===== src/rtl/se_pkg.sv =====
// ============================================================================
//  se_pkg
//  Shared widths, FSM state type, note record and the built-in effect scores.
//  Revision: 1.0
// ============================================================================
`default_nettype none

package se_pkg;

  localparam int SE_NUM_EFFECTS = 4;
  localparam int SE_MAX_NOTES   = 16;
  localparam int SE_FREQ_W      = 16;
  localparam int SE_DUR_W       = 32;

  typedef enum logic [0:0] {
    IDLE = 1'b0,
    PLAY = 1'b1
  } se_state_t;

  typedef struct packed {
    logic [SE_FREQ_W-1:0] freq;
    logic [SE_DUR_W-1:0]  duration;
    logic                 last;
  } se_note_t;

  // Effect 0: two-tone chirp.
  localparam se_note_t SE_FX0 [2] = '{
    '{16'd1000, 32'd4, 1'b0},
    '{16'd1300, 32'd4, 1'b1}
  };

  // Effect 1: tone, rest, tone.
  localparam se_note_t SE_FX1 [3] = '{
    '{16'd500, 32'd2, 1'b0},
    '{16'd0,   32'd3, 1'b0},
    '{16'd700, 32'd2, 1'b1}
  };

  // Effect 2 is an unterminated ramp; it runs until the note index limit.
  localparam int SE_FX2_LEN = 16;

  function automatic se_note_t se_fx2_note(input int idx);
    se_note_t n;
    n.freq     = SE_FREQ_W'(100 * (idx + 1));
    n.duration = (idx == 0) ? SE_DUR_W'(0) : ((idx == 1) ? SE_DUR_W'(2) : SE_DUR_W'(1));
    n.last     = 1'b0;
    return n;
  endfunction

  // Effect 3: long alert with a short gap.
  localparam se_note_t SE_FX3 [3] = '{
    '{16'd440, 32'd8, 1'b0},
    '{16'd0,   32'd2, 1'b0},
    '{16'd880, 32'd8, 1'b1}
  };

endpackage

`default_nettype wire


===== src/rtl/se_score_rom.sv =====
// ============================================================================
//  se_score_rom
//  Combinational (effect, note index) -> note record lookup.
//  Revision: 1.0
// ============================================================================
`default_nettype none

module se_score_rom
  import se_pkg::*;
#(
  parameter int SEL_W = 2,
  parameter int IDX_W = 4
) (
  input  logic [SEL_W-1:0] effect,
  input  logic [IDX_W-1:0] index,
  output se_note_t         note
);

  // Out-of-table reads give a one-cycle terminating rest.
  localparam se_note_t c_pad = '{freq: '0, duration: SE_DUR_W'(1), last: 1'b1};

  int w_fx;
  int w_ix;

  assign w_fx = int'(effect);
  assign w_ix = int'(index);

  always_comb begin
    note = c_pad;
    case (w_fx)
      0: for (int i = 0; i < 2; i++) if (w_ix == i) note = SE_FX0[i];
      1: for (int i = 0; i < 3; i++) if (w_ix == i) note = SE_FX1[i];
      2: if (w_ix < SE_FX2_LEN) note = se_fx2_note(w_ix);
      3: for (int i = 0; i < 3; i++) if (w_ix == i) note = SE_FX3[i];
      default: note = c_pad;
    endcase
  end

endmodule

`default_nettype wire


===== src/rtl/se_sequencer.sv =====
// ============================================================================
//  se_sequencer
//  Sound-effect note sequencer with registered tone outputs.
//  Optional feature macro: SE_SEQ_LOOP_EN (adds iLoop, repeat-until-stop).
//  Revision: 1.0
// ============================================================================
`default_nettype none

module se_sequencer
  import se_pkg::*;
#(
  parameter int NUM_EFFECTS = SE_NUM_EFFECTS,
  parameter int MAX_NOTES   = SE_MAX_NOTES,
  parameter int FREQ_W      = SE_FREQ_W,
  parameter int DUR_W       = SE_DUR_W,
  localparam int SEL_W = (NUM_EFFECTS > 1) ? $clog2(NUM_EFFECTS) : 1,
  localparam int IDX_W = (MAX_NOTES > 1) ? $clog2(MAX_NOTES) : 1
) (
  input  logic              iClock,
  input  logic              iReset,
  input  logic              iTrig,
  input  logic [SEL_W-1:0]  iSel,
  input  logic              iStop,
`ifdef SE_SEQ_LOOP_EN
  input  logic              iLoop,
`endif
  output logic              oEnable,
  output logic [FREQ_W-1:0] oFreq,
  output logic              oBusy,
  output logic              oDone,
  output logic [IDX_W-1:0]  oNote
);

  localparam logic [IDX_W-1:0] c_last_idx = IDX_W'(MAX_NOTES - 1);

  se_state_t         r_state, w_state;
  logic [SEL_W-1:0]  r_sel, w_sel, w_sel_clamped;
  logic [IDX_W-1:0]  r_idx, w_idx;
  logic [DUR_W-1:0]  r_timer, w_timer, r_dur, w_dur_eff;
  logic              r_last;
  logic              w_done, w_expire, w_abort, w_start, w_loop_on, w_tone;
  logic [FREQ_W-1:0] w_freq;
  se_note_t          w_note;

`ifdef SE_SEQ_LOOP_EN
  logic r_loop;
  assign w_loop_on = r_loop;
`else
  assign w_loop_on = 1'b0;
`endif

  assign w_sel_clamped = (int'(iSel) >= NUM_EFFECTS) ? '0 : iSel;
  assign w_dur_eff     = (r_dur == '0) ? DUR_W'(1) : r_dur;
  assign w_expire      = (r_timer >= w_dur_eff - DUR_W'(1));
  assign w_abort       = (r_state == PLAY) && iStop;
  assign w_start       = !w_abort && iTrig;

  always_comb begin
    w_state = r_state;
    w_sel   = r_sel;
    w_idx   = r_idx;
    w_timer = r_timer;
    w_done  = 1'b0;
    if (w_abort) begin
      w_state = IDLE;
      w_idx   = '0;
      w_timer = '0;
    end else if (w_start) begin
      w_state = PLAY;
      w_sel   = w_sel_clamped;
      w_idx   = '0;
      w_timer = '0;
    end else if (r_state == PLAY) begin
      if (w_expire) begin
        w_timer = '0;
        if (r_last || (r_idx == c_last_idx)) begin
          w_idx = '0;
          if (!w_loop_on) begin
            w_state = IDLE;
            w_done  = 1'b1;
          end
        end else begin
          w_idx = r_idx + 1'b1;
        end
      end else begin
        w_timer = r_timer + 1'b1;
      end
    end
  end

  // Look up the note about to be entered so the outputs can be registered.
  se_score_rom #(
    .SEL_W (SEL_W),
    .IDX_W (IDX_W)
  ) u_rom (
    .effect (w_sel),
    .index  (w_idx),
    .note   (w_note)
  );

  assign w_freq = FREQ_W'(w_note.freq);
  assign w_tone = (w_state == PLAY) && (w_freq != '0);

  always_ff @(posedge iClock) begin
    if (iReset) begin
      r_state <= IDLE;
      r_sel   <= '0;
      r_idx   <= '0;
      r_timer <= '0;
      r_dur   <= '0;
      r_last  <= 1'b0;
`ifdef SE_SEQ_LOOP_EN
      r_loop  <= 1'b0;
`endif
      oEnable <= 1'b0;
      oFreq   <= '0;
      oBusy   <= 1'b0;
      oDone   <= 1'b0;
      oNote   <= '0;
    end else begin
      r_state <= w_state;
      r_sel   <= w_sel;
      r_idx   <= w_idx;
      r_timer <= w_timer;
      r_dur   <= DUR_W'(w_note.duration);
      r_last  <= w_note.last;
`ifdef SE_SEQ_LOOP_EN
      if (w_start) r_loop <= iLoop;
`endif
      oEnable <= w_tone;
      oFreq   <= w_tone ? w_freq : '0;
      oBusy   <= (w_state == PLAY);
      oDone   <= w_done;
      oNote   <= w_idx;
    end
  end

endmodule

`default_nettype wire


===== config.mk =====
export PLATFORM = ihp-sg13g2
export DESIGN_NAME = se_sequencer
export DESIGN_NICKNAME = d
export VERILOG_FILES = /design/src/rtl/se_pkg.sv /design/src/rtl/se_score_rom.sv /design/src/rtl/se_sequencer.sv
export SDC_FILE = /design/constraint.sdc
export NUM_CORES = 1
export LEC_CHECK = 0
export BUFFER_PORTS_ARGS = -buffer_cell sg13g2_buf_2
export CORE_UTILIZATION = 49
export CTS_BUF_LIST = sg13g2_buf_16
export CTS_CLUSTER_DIAMETER = 40
export DETAILED_ROUTE_END_ITERATION = 10
export GPL_ROUTABILITY_DRIVEN = 0
export PLACE_DENSITY = 0.75
export SYNTH_ARGS = -nofsm -noshare
export SYNTH_HDL_FRONTEND = slang
export SYNTH_SLANG_ARGS = --single-unit

===== constraint.sdc =====
create_clock -name iClock -period 1.7 [get_ports iClock]
set_input_delay 0.17 -clock iClock [delete_from_list [all_inputs] [get_ports iClock]]
set_output_delay 0.17 -clock iClock [all_outputs]
set_load 0.01 [all_outputs]

==> results.md, run 1 <==
Synthesis:
- Averaged over all synthesized cells, the footprint is 13.9 um2.
- The warning count from the yosys run is 1.
- The number of different library cells in the post-synthesis netlist is 34.
- The area of the mapped netlist is 3500 um2.
- The post-synthesis instance total is 252.
- The most used flip-flop cell after synthesis is sg13g2_dfrbpq_1.
- For this run, the register share of the synthesized area comes to 37.8%.
- The number of synthesized register bits is 27.

CTS:
- Counting every sink on the clock net gives 27.
- The number of buffers between clock root and the deepest sink is 2.
- After clock tree synthesis, the clock-pin slew on the worst setup and hold paths is 20 ps.
- After clock tree synthesis, the flow added hold-fix buffers numbering 0.
- The root buffer selected by CTS is sg13g2_buf_16.
- The clock tree from TritonCTS is built.
- TritonCTS created 5 clock buffers.
- The H-tree depth is 2.
- The clock reaches the later pin of the worst-skew pair after between 100 and 150 ps.

Layout:
- After the flow finishes, the layout carries non-filler instances totaling 372.
- Of the cells placed in the final design, the portion with a size suffix greater than 1 is 20.2%.
- The number of nets in the layout is between 300 and 400.
- The filler cell count is 318.
- Measured on the finished design, the core utilization comes to 70.8%.
- The repair_antennas step left the layout with diodes totalling 0.
- The final design area excluding fillers is 4720 um2.
- The layout overhead on the synthesized area is 34.8%.

Placement:
- The post-detailed-placement half-perimeter wirelength is 5.88 mm.
- The pre-CTS setup slack is -54.1 ps.
- Summing all placed instances gives a cell area of 4190 um2.
- During placement, the flow inserted port buffers numbering 21.
- The cell total after placement is roughly 340.

Floorplanning:
- The die span in x is 120 um.
- The die covers between 10,000 and 15,000 um2.
- The region available for standard cell placement spans 6670 um2.
- The number of well taps is 0.
- The number of ports placed on the die boundary is 29.
- Once the floorplan was initialized, standard cells occupied 52.5% of the core.
- The die is ~120 um tall.
- The row count is 21.

Critical path:
- The endpoint of the lowest-slack register-to-register path is oEnable$_SDFF_PP0_.
- The critical path arrival is 1810 ps.
- The capturing element type of the critical path is a flip-flop.
- The worst setup path startpoint is r_timer[2]$_SDFFE_PP0P_.
- The critical path goes through nand2b_2, o21ai_1, a22oi_1, o21ai_1, buf_1, o21ai_1, a221oi_1, buf_2, o21ai_1, a21o_1, a221oi_1, a21oi_1.
- STA puts the critical path data required time at 1710 ps.
- STA classifies the critical path startpoint as a flip-flop.
- The standard cell with the maximum stage delay on the critical path is sg13g2_o21ai_1.
- For the worst flop-to-flop path, the logic depth is 12.
- The cell that appears most often on the critical path is sg13g2_o21ai_1.
- The startpoint identified for the worst register-to-register timing path is r_timer[2]$_SDFFE_PP0P_.
- The largest single stage delay on the critical path is 210 ps.
- The worst setup path is of the reg2reg kind.
- The slack of the worst reg-to-reg path is -90 ps.
- Of all nets on the critical path, the largest fanout is 3.

STA:
- The top achievable clock speed is 557 MHz.
- Final hold analysis gives a worst-case slack of 207 ps.
- Measured against its own limit, the worst slew margin works out to 89.6%.
- The final-report hold violation count was 0.
- At the pin with the least slew margin, the transition time is between 200 and 300 ps.
- Setup repair after global routing could not meet its margin everywhere.
- Across the routed clock network, the largest skew measured is 0.612 ps.
- Dividing the final minimum period by the clock period gives 106%.
- The number of setup violations in the final report is 8.
- The number of max-fanout violations in the final report is 0.
- The number of max-slew violations in the final report is 0.
- Setup total negative slack on the finished layout was measured at -286 ps.
- The worst path in the final design needs a cycle of 1790 ps, including I/O delays and setup.
- The final worst-path setup slack is -95.0 ps.

Global route:
- In the global route stage, overall resource usage came out at around 7.4%.
- The number of antenna violations at the first check in global routing is 0.
- Summed over all layers, the global routing overflow is 0.
- The number of global-route vias before repair was about 2,000.
- The global-route wire length before repair is 11.9 mm.
- The pin count of the biggest net entering global routing is 9.

Routing:
- For this run, design rule violations remaining after detail routing come to 0.
- Dividing the detail-routed wire length by the instance count gives around 21 um.
- The DRC marker count from the first detailed-route iteration is 170.
- After detailed routing, the total wire length is between 7 and 8 mm.
- The length of routed Metal3 wiring is 3.39 mm.
- The antenna violation net count after detailed routing is 0.
- The routed via count is 2,216.
- After detailed routing, the number of vias per cell comes to 5.96.
- After detailed routing, the wire length on Metal2 is 3.98 mm.
- Wire segments on Metal4 add up to approximately 570 um in the final route.
- The total iterations of the first detailed-routing run is 4.

Power:
- The switching part of the total power is 18.5%.
- The clock power share is 34.1%.
- Summed over all cells, the static leakage comes to 153 nW.
- The share of power burned in registers is 51.7%.
- The worst-case vdd ir drop is 3.09 mV.
- Cell internal power was estimated by the tool at 1.43 mW.
- The combinational power share is 14.2%.
- The post-layout total power is 1.76 mW.
- For this design the ratio of total power to cell area is 372 nW/um2.
- The power spent charging and discharging nets is 0.325 mW.

Min path:
- The instance count along the most critical hold path is 2.
- The path with the worst hold slack has its endpoint at r_sel[0]$_SDFF_PP0_.
- The startpoint of the most critical hold path is iReset.
- The path class of the tightest hold or removal check is in2reg.

Outcome:
- The run finished, with violations left.
- The checks that failed: negative setup slack.

Flow run:
- The max-capacitance violation count is 0.
logic make-up (layout without fill, tap and decap cells):
family	Yosys count	in the layout	synth area share, %
AND/OR/NAND/NOR	119	119	30.2
XOR/XNOR	6	6	2.49
flip-flops	27	27	37.8
other	2	34	0.415
multiplexers	1	1	0.518
AO/OA/AOI/OAI	74	74	22.8
buffers and inverters	23	111	5.75
worst max-delay path, delay by kind of cell, from the launching register on:
kind            cells  cell delay (ps)
buf+inv             2              260
compound gates      9             1130
flops               1              180
simple gates        1              100
layer usage:
layer	share of wire, %	GRT usage (%)	vias up
Metal1	-	-	1115
Metal2	50	18.2	999
Metal3	43	11.8	102
Metal4	7.2	0.466	0
Metal5	0	0	-
worst max path at each step:
stage | end | slack, ps | cells past startpoint
finish | oEnable$_SDFF_PP0_ | -90 | 12
CTS | oEnable$_SDFF_PP0_ | -20 | 11
global placement | oEnable$_SDFF_PP0_ | -4 | 11
global route | oEnable$_SDFF_PP0_ | -240 | 12
detailed placement | oEnable$_SDFF_PP0_ | -50 | 11
floorplan | oEnable$_SDFF_PP0_ | 80 | 10
placed cells by master (no fill, tap or decap), types with 4 or more instances in the layout:
master / n
sg13g2_a21o_1: 9
sg13g2_a21oi_1: 19
sg13g2_a21oi_2: 6
sg13g2_a221oi_1: 11
sg13g2_a22oi_1: 7
sg13g2_and2_1: 7
sg13g2_and3_1: 6
sg13g2_buf_1: 59
sg13g2_buf_16: 5
sg13g2_buf_2: 36
sg13g2_dfrbpq_1: 25
sg13g2_inv_1: 6
sg13g2_nand2_1: 15
sg13g2_nand2b_1: 9
sg13g2_nand3_1: 9
sg13g2_nand4_1: 4
sg13g2_nor2_1: 31
sg13g2_nor2_2: 8
sg13g2_nor3_1: 8
sg13g2_o21ai_1: 20
sg13g2_tiehi: 27
sg13g2_tielo: 7
sg13g2_xor2_1: 4
area by class of cell:
cell class	count	area, um2	area share, %
Clock buffer	5	227	4.81
Clock inverter	1	5.44	0.115
Inverter	5	27.2	0.577
Multi-Input combinational cell	200	2030	43.1
Sequential cell	27	1330	28.1
Tie cell	34	247	5.23
Timing Repair Buffer	100	855	18.1
what timing repair did:
item / in CTS / in global routing
setup buffers: 2 / 22
gates resized for setup: 1 / 33
pin swaps: 1 / 27
hold endpoints to repair: 0 / 0
setup endpoints to repair: 2 / 15
power by group through the flow:
stage,logic (mW),clock network (mW),registers [mW]
2_1_floorplan,0.134,0,0.917
3_3_place_gp,0.206,0,0.914
3_5_place_dp,0.208,0,0.914
4_1_cts,0.210,0.616,0.908
5_1_grt,0.273,0.637,0.911
6_report,0.250,0.600,0.908
flip-flops by register name (all words and copies together), names as in the netlist:
signal   count
r_idx        4
r_state      1
r_sel        2
r_last       1
oFreq        9
r_timer      4
r_dur        4
oDone        1
oEnable      1
Yosys cell counts, types with 4 or more instances:
cell / count / area share, %
sg13g2_nor2_1: 39 / 8.1
sg13g2_dfrbpq_1: 27 / 38
sg13g2_a21oi_1: 22 / 5.7
sg13g2_o21ai_1: 20 / 5.2
sg13g2_nand2_1: 16 / 3.3
sg13g2_buf_1: 12 / 2.5
sg13g2_a21o_1: 11 / 4.0
sg13g2_a221oi_1: 11 / 4.6
sg13g2_nand2b_1: 9 / 2.3
sg13g2_nand3_1: 9 / 2.3
sg13g2_nor3_1: 9 / 2.3
sg13g2_and2_1: 8 / 2.1
sg13g2_a22oi_1: 7 / 2.2
sg13g2_and3_1: 6 / 2.2
sg13g2_buf_4: 6 / 2.5
sg13g2_inv_1: 5 / 0.78
sg13g2_nor2b_1: 5 / 1.3
sg13g2_nand4_1: 4 / 1.2
sg13g2_xor2_1: 4 / 1.7
(Power assumes the default switching activity.)
==> run 2: changes to the inputs <==
==> constraint.sdc (replaced) <==
create_clock -name iClock -period 1.7 [get_ports iClock]
set_input_delay 0.34 -clock iClock [delete_from_list [all_inputs] [get_ports iClock]]
set_output_delay 0.34 -clock iClock [all_outputs]
set_load 0.01 [all_outputs]
==> run 2 against run 1 <==
The run still ends with negative setup slack unresolved. Total power is 0.23% lower. Non-clock buffer count down 6. First-iteration DRC count increased by 13%. Sequential cell count is the same. Global-route usage is essentially flat. Critical path depth unchanged. Sequential share of layout area up 0.17 points. Critical endpoint unchanged. Sequential power barely moved. Count of clock-buffer cells in the layout is the same. Routed wire length up 1.7%. Largest power group unchanged. Setup slack gained 8.5 ps. Fmax grew 0.48%.
==> results.md, run 2 (synthesis gave the netlist of run 1 again) <==
Layout:
- The most common cell after layout, fill and taps aside is sg13g2_buf_1.
- The fraction of final layout cells with drive strength greater than 1 was 20.2% (+0.057 points).
- The flip-flop and latch area is 1330 um2 (unchanged).
- The top cell types in the final layout, fill and taps aside, are sg13g2_buf_1, sg13g2_buf_2, sg13g2_nor2_1.
- The area occupied by multi-input gates is 2040 um2 (+0.18%).
- The layout overhead on the synthesized area is 33.9%.
- The number of nets in the layout is 373 (-1.6%).
- The final cell count without fillers is 366 (-1.6%).
- The number of flip-flops in the largest register came to 9 (unchanged).
- The register with the most flip-flops is oFreq.
- The antenna diode instance count is 0 (unchanged).
- The filler cell count is 334 (+5.0%).

STA:
- The final-report hold violation count is 0 (unchanged).
- The top achievable clock speed is 560 MHz (+0.48%).
- Setup repair after global routing could not meet its margin everywhere.
- The number of max-slew violations in the final report was 0 (unchanged).
- The final clock skew is 1.78 ps (+1.16 ps).
- The shortest clock period the worst path allows after layout was 1790 ps (-8.51 ps).
- The transition at the pin with the smallest max-transition slack was 223 ps (-38.3 ps).
- The number of max-fanout violations in the final report was 0 (unchanged).
- The worst slew margin relative to its limit is 91.1% (+1.5 points).
- The post-route clock period utilization is 105% (-0.50 points).
- The number of setup violations in the final report was 10 (+2).
- The final worst-path setup slack came to -86.5 ps (+8.51 ps).

Global route:
- The number of antenna violations at the first check in global routing is 0 (unchanged).
- The pin count of the biggest net entering global routing is 9 (unchanged).
- The global route total overflow is 0 (unchanged).
- The global-route wire length before repair is 12.1 mm (+1.0%).
- The total track usage is 7.46% (+0.029 points).
- The number of global-route vias before repair came to 1,980 (-3.8%).

Critical path:
- The critical path is of the reg2reg type.
- The standard cell with the maximum stage delay on the critical path is sg13g2_a221oi_1.
- The critical path required time was 1710 ps (about the same).
- The largest stage delay on the critical path is 210 ps (about the same).
- The cell class contributing the biggest share of worst-path delay is compound AO/OA/AOI/OAI gates.
- STA classifies the critical path endpoint as a flip-flop.
- The startpoint kind of the worst setup timing path is a flip-flop.
- The slack of the worst reg-to-reg path was -90 ps (about the same).
- The critical path arrival was 1800 ps (about the same).
- The combined buffer and inverter count along the critical path is 2 (unchanged).
- The critical path goes through nor2b_1, nand3_1, a22oi_1, o21ai_1, buf_2, buf_1, o21ai_1, o21ai_1, a221oi_1, a21o_1, and3_1, a21oi_1.
- The maximum net fanout on the critical path is 4 (+1).
- The worst setup path startpoint is r_timer[0]$_SDFFE_PP0P_.
- The endpoint of the lowest-slack register-to-register path is oEnable$_SDFF_PP0_.
- The path length in cells of the critical path is 12 (unchanged).
- The cell repeated most along the worst path is sg13g2_o21ai_1.
- The worst flop-to-flop path startpoint is r_timer[0]$_SDFFE_PP0P_.
- The capture point of the worst path is oEnable$_SDFF_PP0_.
- The number of cells traversed by the worst register-to-register path was 12 (unchanged).

CTS:
- Clock tree synthesis selected as its root buffer the cell sg13g2_buf_16.
- The number of buffers added by the clock tree synthesis step is 5 (unchanged).
- The clock tree from TritonCTS is built.
- The clock slew seen by the registers of the worst setup and hold paths came to 20 ps (about the same).
- The H-tree depth came to 2 (unchanged).
- The number of sinks on the clock net was 27 (unchanged).
- The insertion delay to the later sink of the worst-skew pair is 140 ps (about the same).
- The hold-fix buffer count after cts is 0 (unchanged).
- The number of buffers between clock root and the deepest sink is 2 (unchanged).

Floorplanning:
- The initial core utilization was 52.5% (unchanged).
- The area of the core region is 6670 um2 (unchanged).
- The number of well taps was 0 (unchanged).
- The floorplan die height is 120 um (unchanged).
- The die area is 14,300 um2 (unchanged).
- The row count is 21 (unchanged).
- The number of ports placed on the die boundary is 29 (unchanged).
- The die span in x is 120 um (unchanged).

Power:
- The share of power burned in registers is 51.8% (about the same).
- The power spent charging and discharging nets was 0.329 mW (+1.1%).
- The post-layout total power is 1.75 mW (-0.23%).
- The worst-case vdd ir drop is 2.61 mV (-16%).
- The switching part of the total power came to 18.8% (+0.25 points).
- The clock power share is 34.5% (+0.4 points).
- The cell leakage power came to 150 nW (-1.8%).
- The internal power component was 1.42 mW (-0.53%).
- The combinational power share is 13.7% (-0.5 points).
- The power density relative to cell area is 374 nW/um2 (+0.39%).

Routing:
- The antenna violation net count after detailed routing is 0 (unchanged).
- The total iterations of the first detailed-routing run came to 4 (unchanged).
- The DRC marker count from the first detailed-route iteration was 192 (+13%).
- The final routed wirelength across all metal layers is 8.08 mm (+1.7%).
- The routed via count came to 2,187 (-1.3%).
- The count of unresolved DRC violations after routing is 0 (unchanged).
- The per-cell routed wire length is 22.1 um (+3.3%).
- The detailed-route vias per instance is 5.98 (+0.31%).

Placement:
- The post-detailed-placement half-perimeter wirelength is 6.02 mm (+2.5%).
- The number of buffer cells added on primary ports is 21 (unchanged).
- The cell total after placement came to 342 (unchanged).

Min path:
- In this run the worst hold path is classified as in2reg.

Flow run:
- The max-capacitance violation count came to 0 (unchanged).

Outcome:
- The flow ran to the end, but the final reports show violations.
- The checks that failed: negative setup slack.
-- run 2: cell types whose count changed in the layout (fill, tap and decap cells not counted), moves of 2 or more --
cell	change
sg13g2_nor2_1	+2
sg13g2_a21oi_2	+2
sg13g2_nor2_2	-2
sg13g2_a21oi_1	-2
sg13g2_buf_1	-6
sg13g2_buf_4	+2
sg13g2_buf_2	-2
-- run 2: routing by layer --
layer   vias to the layer above  wire [um]  GRT usage (%)
Metal2                      968       4050           19.3
Metal4                        2        626          0.166
Metal3                      107       3370           11.3
Metal1                     1110          -              -
Metal5                        -         24              0
-- run 2: worst reg2reg max path, delay by kind of cell, from the launching register on --
kind | cells | stage delay (ps)
compound gates | 7 | 940
buf+inv | 2 | 200
flops | 1 | 170
simple gates | 3 | 350
-- run 2: cell type report --
class                           count  share of cell area [%]
Timing Repair Buffer               94                    17.5
Clock inverter                      1                   0.116
Sequential cell                    27                    28.3
Multi-Input combinational cell    200                    43.4
Tie cell                           34                    5.26
Clock buffer                        5                    4.84
Inverter                            5                   0.580
-- run 2: power by group through the flow --
stage               clock network [mW]  logic, mW  registers, mW
finish                           0.604      0.240          0.909
global route                     0.637      0.265          0.911
CTS                              0.619      0.207          0.908
detailed placement                   0      0.203          0.914
global placement                     0      0.200          0.914
floorplan                            0      0.134          0.917
-- run 2: how the worst min path moves through the flow --
stage                            startpoint                 endpoint  slack, ps  cells after the start
finish                               iReset      r_idx[3]$_SDFF_PP0_        350                      2
global route                         iReset      r_idx[3]$_SDFF_PP0_        350                      2
CTS                                  iReset      r_idx[3]$_SDFF_PP0_        340                      2
detailed placement  r_timer[3]$_SDFFE_PP0P_  r_timer[3]$_SDFFE_PP0P_        360                      2
global placement    r_timer[3]$_SDFFE_PP0P_  r_timer[3]$_SDFFE_PP0P_        360                      2
floorplan           r_timer[2]$_SDFFE_PP0P_  r_timer[2]$_SDFFE_PP0P_        330                      2
-- run 2: repair_timing --
| item | CTS | global route |
|---|---|---|
| hold endpoints to repair | 0 | 0 |
| setup buffers | 4 | 15 |
| gates resized for setup | 3 | 32 |
| endpoints found under the setup margin | 9 | 16 |
| pin swaps | 5 | 24 |
| gates cloned | 0 | 0 |
-- run 2: metrics by stage --
stage	hold slack [ps]	setup TNS, ps	area (um2)	setup slack (ps)	utilization (%)
2_1_floorplan	325	0	3730	78.3	-
6_report	353	-419	4690	-86.5	70.3
5_1_grt	354	-2630	4690	-229	70.3
3_5_place_dp	359	-155	4170	-79.9	62.5
4_1_cts	343	-37.3	4440	-21.4	66.6
3_3_place_gp	361	-6.73	4170	-6.73	62.5
==> run 3: changes to the inputs <==
--- a/config.mk
+++ b/config.mk
@@ -5,11 +5,11 @@
 export SDC_FILE = /design/constraint.sdc
 export NUM_CORES = 1
 export LEC_CHECK = 0
-export BUFFER_PORTS_ARGS = -buffer_cell sg13g2_buf_2
-export CORE_UTILIZATION = 49
+export CORE_UTILIZATION = 55
 export CTS_BUF_LIST = sg13g2_buf_16
 export CTS_CLUSTER_DIAMETER = 40
 export DETAILED_ROUTE_END_ITERATION = 10
+export DONT_BUFFER_PORTS = 1
 export GPL_ROUTABILITY_DRIVEN = 0
 export PLACE_DENSITY = 0.75
 export SYNTH_ARGS = -nofsm -noshare
==> constraint.sdc (replaced) <==
create_clock -name iClock -period 2.1 [get_ports iClock]
set_input_delay 0.42 -clock iClock [delete_from_list [all_inputs] [get_ports iClock]]
set_output_delay 0.42 -clock iClock [all_outputs]
set_load 0.01 [all_outputs]
==> run 3 against run 2 <==
Global-route usage increased by 0.25 points. Routed wire length decreased by 14%. Sequential share of layout area increased by 4.8 points. The flow now finishes without violations. Critical path depth decreased by 1. Total power decreased by 22%. Non-clock buffer count decreased by 67. Clock power decreased by 20%. Count of clock-buffer cells in the layout unchanged. Final cell count decreased by 18%. Hold slack got worse by 13 ps.
==> results.md, run 3 (synthesis gave the netlist of run 1 again) <==
Critical path:
- In this run the worst setup path begins at r_timer[1]$_SDFFE_PP0P_.
- The worst flop-to-flop path startpoint is r_timer[1]$_SDFFE_PP0P_.
- The startpoint kind of the worst setup timing path is a flip-flop.
- The combined buffer and inverter count along the critical path is 1 (-1).
- The maximum net fanout on the critical path is 6 (+2).
- The critical path arrival is 2000 ps (+200 ps).
- The largest stage delay on the critical path is 220 ps (about the same).
- The kind of cell with the highest combined delay along the critical path is compound AO/OA/AOI/OAI gates.
- The capturing element type of the critical path is a flip-flop.
- On the critical path, the stage with the largest delay is an instance of sg13g2_dfrbpq_1.
- The critical path is of the reg2reg type.
- The critical path required time is 2100 ps (+390 ps).
- Walking the worst path, the cells encountered are nor2b_2, o21ai_1, a22oi_1, or2_1, buf_1, nand2_2, mux2_1, a221oi_1, o21ai_1, a221oi_1, a21oi_1.

Layout:
- The fraction of final layout cells with drive strength greater than 1 is 6.35% (-14 points).
- The filler cell count is 326 (-2.4%).
- The register with the most flip-flops is oFreq.
- The antenna diode instance count is 0 (unchanged).
- Leaving out fill and tap cells, the most frequent cells in the layout are sg13g2_nor2_1, sg13g2_dfrbpq_1, sg13g2_tiehi.
- Relative to the synthesized area, the layout overhead comes to 14.4%.
- The final design area excluding fillers is 4000 um2 (-15%).
- The number of nets in the layout was 306 (-18%).
- The most common cell after layout, fill and taps aside is sg13g2_nor2_1.
- The final cell utilization of the core is 66.9% (-3.5 points).
- The number of flip-flops in the largest register is 9 (unchanged).

CTS:
- The number of buffers between clock root and the deepest sink was 2 (unchanged).
- The clock slew seen by the registers of the worst setup and hold paths was 20 ps (about the same).
- The insertion delay to the later sink of the worst-skew pair is 140 ps (about the same).
- The H-tree depth is 2 (unchanged).
- The number of sinks on the clock net is 27 (unchanged).
- The clock tree from TritonCTS is built.
- The number of buffers added by the clock tree synthesis step was 5 (unchanged).
- The root buffer selected by CTS is sg13g2_buf_16.

Floorplanning:
- The die area is 13,200 um2 (-7.8%).
- The row count is 20 (-4.8%).
- The die span in x came to 115 um (-4.0%).
- The initial core utilization was 58.5% (+6.0 points).
- The area of the core region came to 5990 um2 (-10%).
- The number of well taps is 0 (unchanged).
- The floorplan die height was 115 um (-4.0%).
- The number of ports placed on the die boundary is 29 (unchanged).

Placement:
- The instance area after placement is 3680 um2 (-12%).
- The post-detailed-placement half-perimeter wirelength is 5.54 mm (-8.0%).
- The number of buffer cells added on primary ports came to 0 (-100%).

Power:
- The internal power component was 1.12 mW (-21%).
- The switching part of the total power is 17.8% (-0.97 points).
- The cell leakage power is 138 nW (-8.1%).
- The combinational power share is 10.0% (-3.7 points).
- The worst-case vdd ir drop is 2.29 mV (-12%).
- The post-layout total power is 1.36 mW (-22%).
- The clock power share is 35.7% (+1.2 points).
- The power spent charging and discharging nets is 0.242 mW (-26%).
- The share of power burned in registers came to 54.3% (+2.5 points).
- The power density relative to cell area is 340 nW/um2 (-9.1%).

Outcome:
- The run finished with clean final reports.

Routing:
- The count of unresolved DRC violations after routing is 0 (unchanged).
- The final routed wirelength across all metal layers is 6.97 mm (-14%).
- The detailed-route vias per instance is 6.48 (+8.4%).
- The antenna violation net count after detailed routing was 0 (unchanged).
- The routed via count came to 1,937 (-11%).
- The total iterations of the first detailed-routing run came to 4 (unchanged).
- The DRC marker count from the first detailed-route iteration is 194 (+1.0%).
- The per-cell routed wire length was 23.3 um (+5.5%).

Global route:
- The global-route wire length before repair is 11.1 mm (-7.6%).
- The total track usage was 7.71% (+0.25 points).
- The global route total overflow is 0 (unchanged).
- The number of antenna violations at the first check in global routing is 0 (unchanged).
- The pin count of the biggest net entering global routing is 12 (+3).
- The number of global-route vias before repair is 1,858 (-6.2%).

STA:
- The top achievable clock speed is 502 MHz (-10%).
- The post-route clock period utilization is 94.9% (-10 points).
- The transition at the pin with the smallest max-transition slack is 315 ps (+91.9 ps).
- The sum of negative setup slack is 0 ps (+419 ps).
- The final hold slack is 340 ps (-12.7 ps).
- The worst slew margin relative to its limit is 87.4% (-3.7 points).
- The shortest clock period the worst path allows after layout is 1990 ps (+206 ps).
- The number of setup violations in the final report was 0 (-10).
- The final-report hold violation count was 0 (unchanged).
- The number of max-fanout violations in the final report is 0 (unchanged).
- The number of max-slew violations in the final report came to 0 (unchanged).
- The final clock skew is 1.92 ps (+0.140 ps).

Min path:
- The worst hold path begins at iReset.
- The class of the most critical hold timing path is in2reg.

Flow run:
- The max-capacitance violation count is 0 (unchanged).
==> run 3: layout make-up <==
class | count | area (um2) | share of cell area [%]
inverter | 5 | 27.2 | 0.680
clock inverter | 1 | 5.44 | 0.136
sequential | 27 | 1320 | 33.0
multi-input combinational | 200 | 1970 | 49.3
timing repair buffer | 27 | 201 | 5.03
clock buffer | 5 | 227 | 5.66
tie | 34 | 247 | 6.16
==> run 3: worst paths after layout <==
kind	slack [ps]	end	depth (start not counted)
setup / recovery	110	oEnable$_SDFF_PP0_	11
hold / removal	340	r_sel[0]$_SDFF_PP0_	1
setup reg to reg	110	oEnable$_SDFF_PP0_	11
hold reg to reg	360	r_timer[0]$_SDFFE_PP0P_	2
==> run 3: routing by layer <==
metal   vias to the layer above  track usage [%]  routed length, um
Metal2                      872             19.1               3510
Metal1                      971                -                  -
Metal5                        -                0                  0
Metal3                       94             12.3               3100
Metal4                        0            0.331                355
==> run 3: stage by stage <==
step,std cells,setup WS (ps)
after floorplan,284,478
after global placement,283,170
after detailed placement,283,134
after CTS,289,116
after global routing,299,-45.7
final,299,108
==> run 3: repair_timing <==
item,in CTS,in global routing
resized for setup,0,2
hold endpoints to repair,0,0
endpoints found under the setup margin,0,11
hold buffers,0,0
setup buffers,0,10
==> run 3: power by group through the flow <==
stage | combinational [mW] | sequential (mW) | clock [mW]
final | 0.136 | 0.740 | 0.485
after global routing | 0.152 | 0.742 | 0.514
after CTS | 0.128 | 0.741 | 0.496
after detailed placement | 0.127 | 0.746 | 0
after global placement | 0.127 | 0.745 | 0
after floorplan | 0.108 | 0.743 | 0
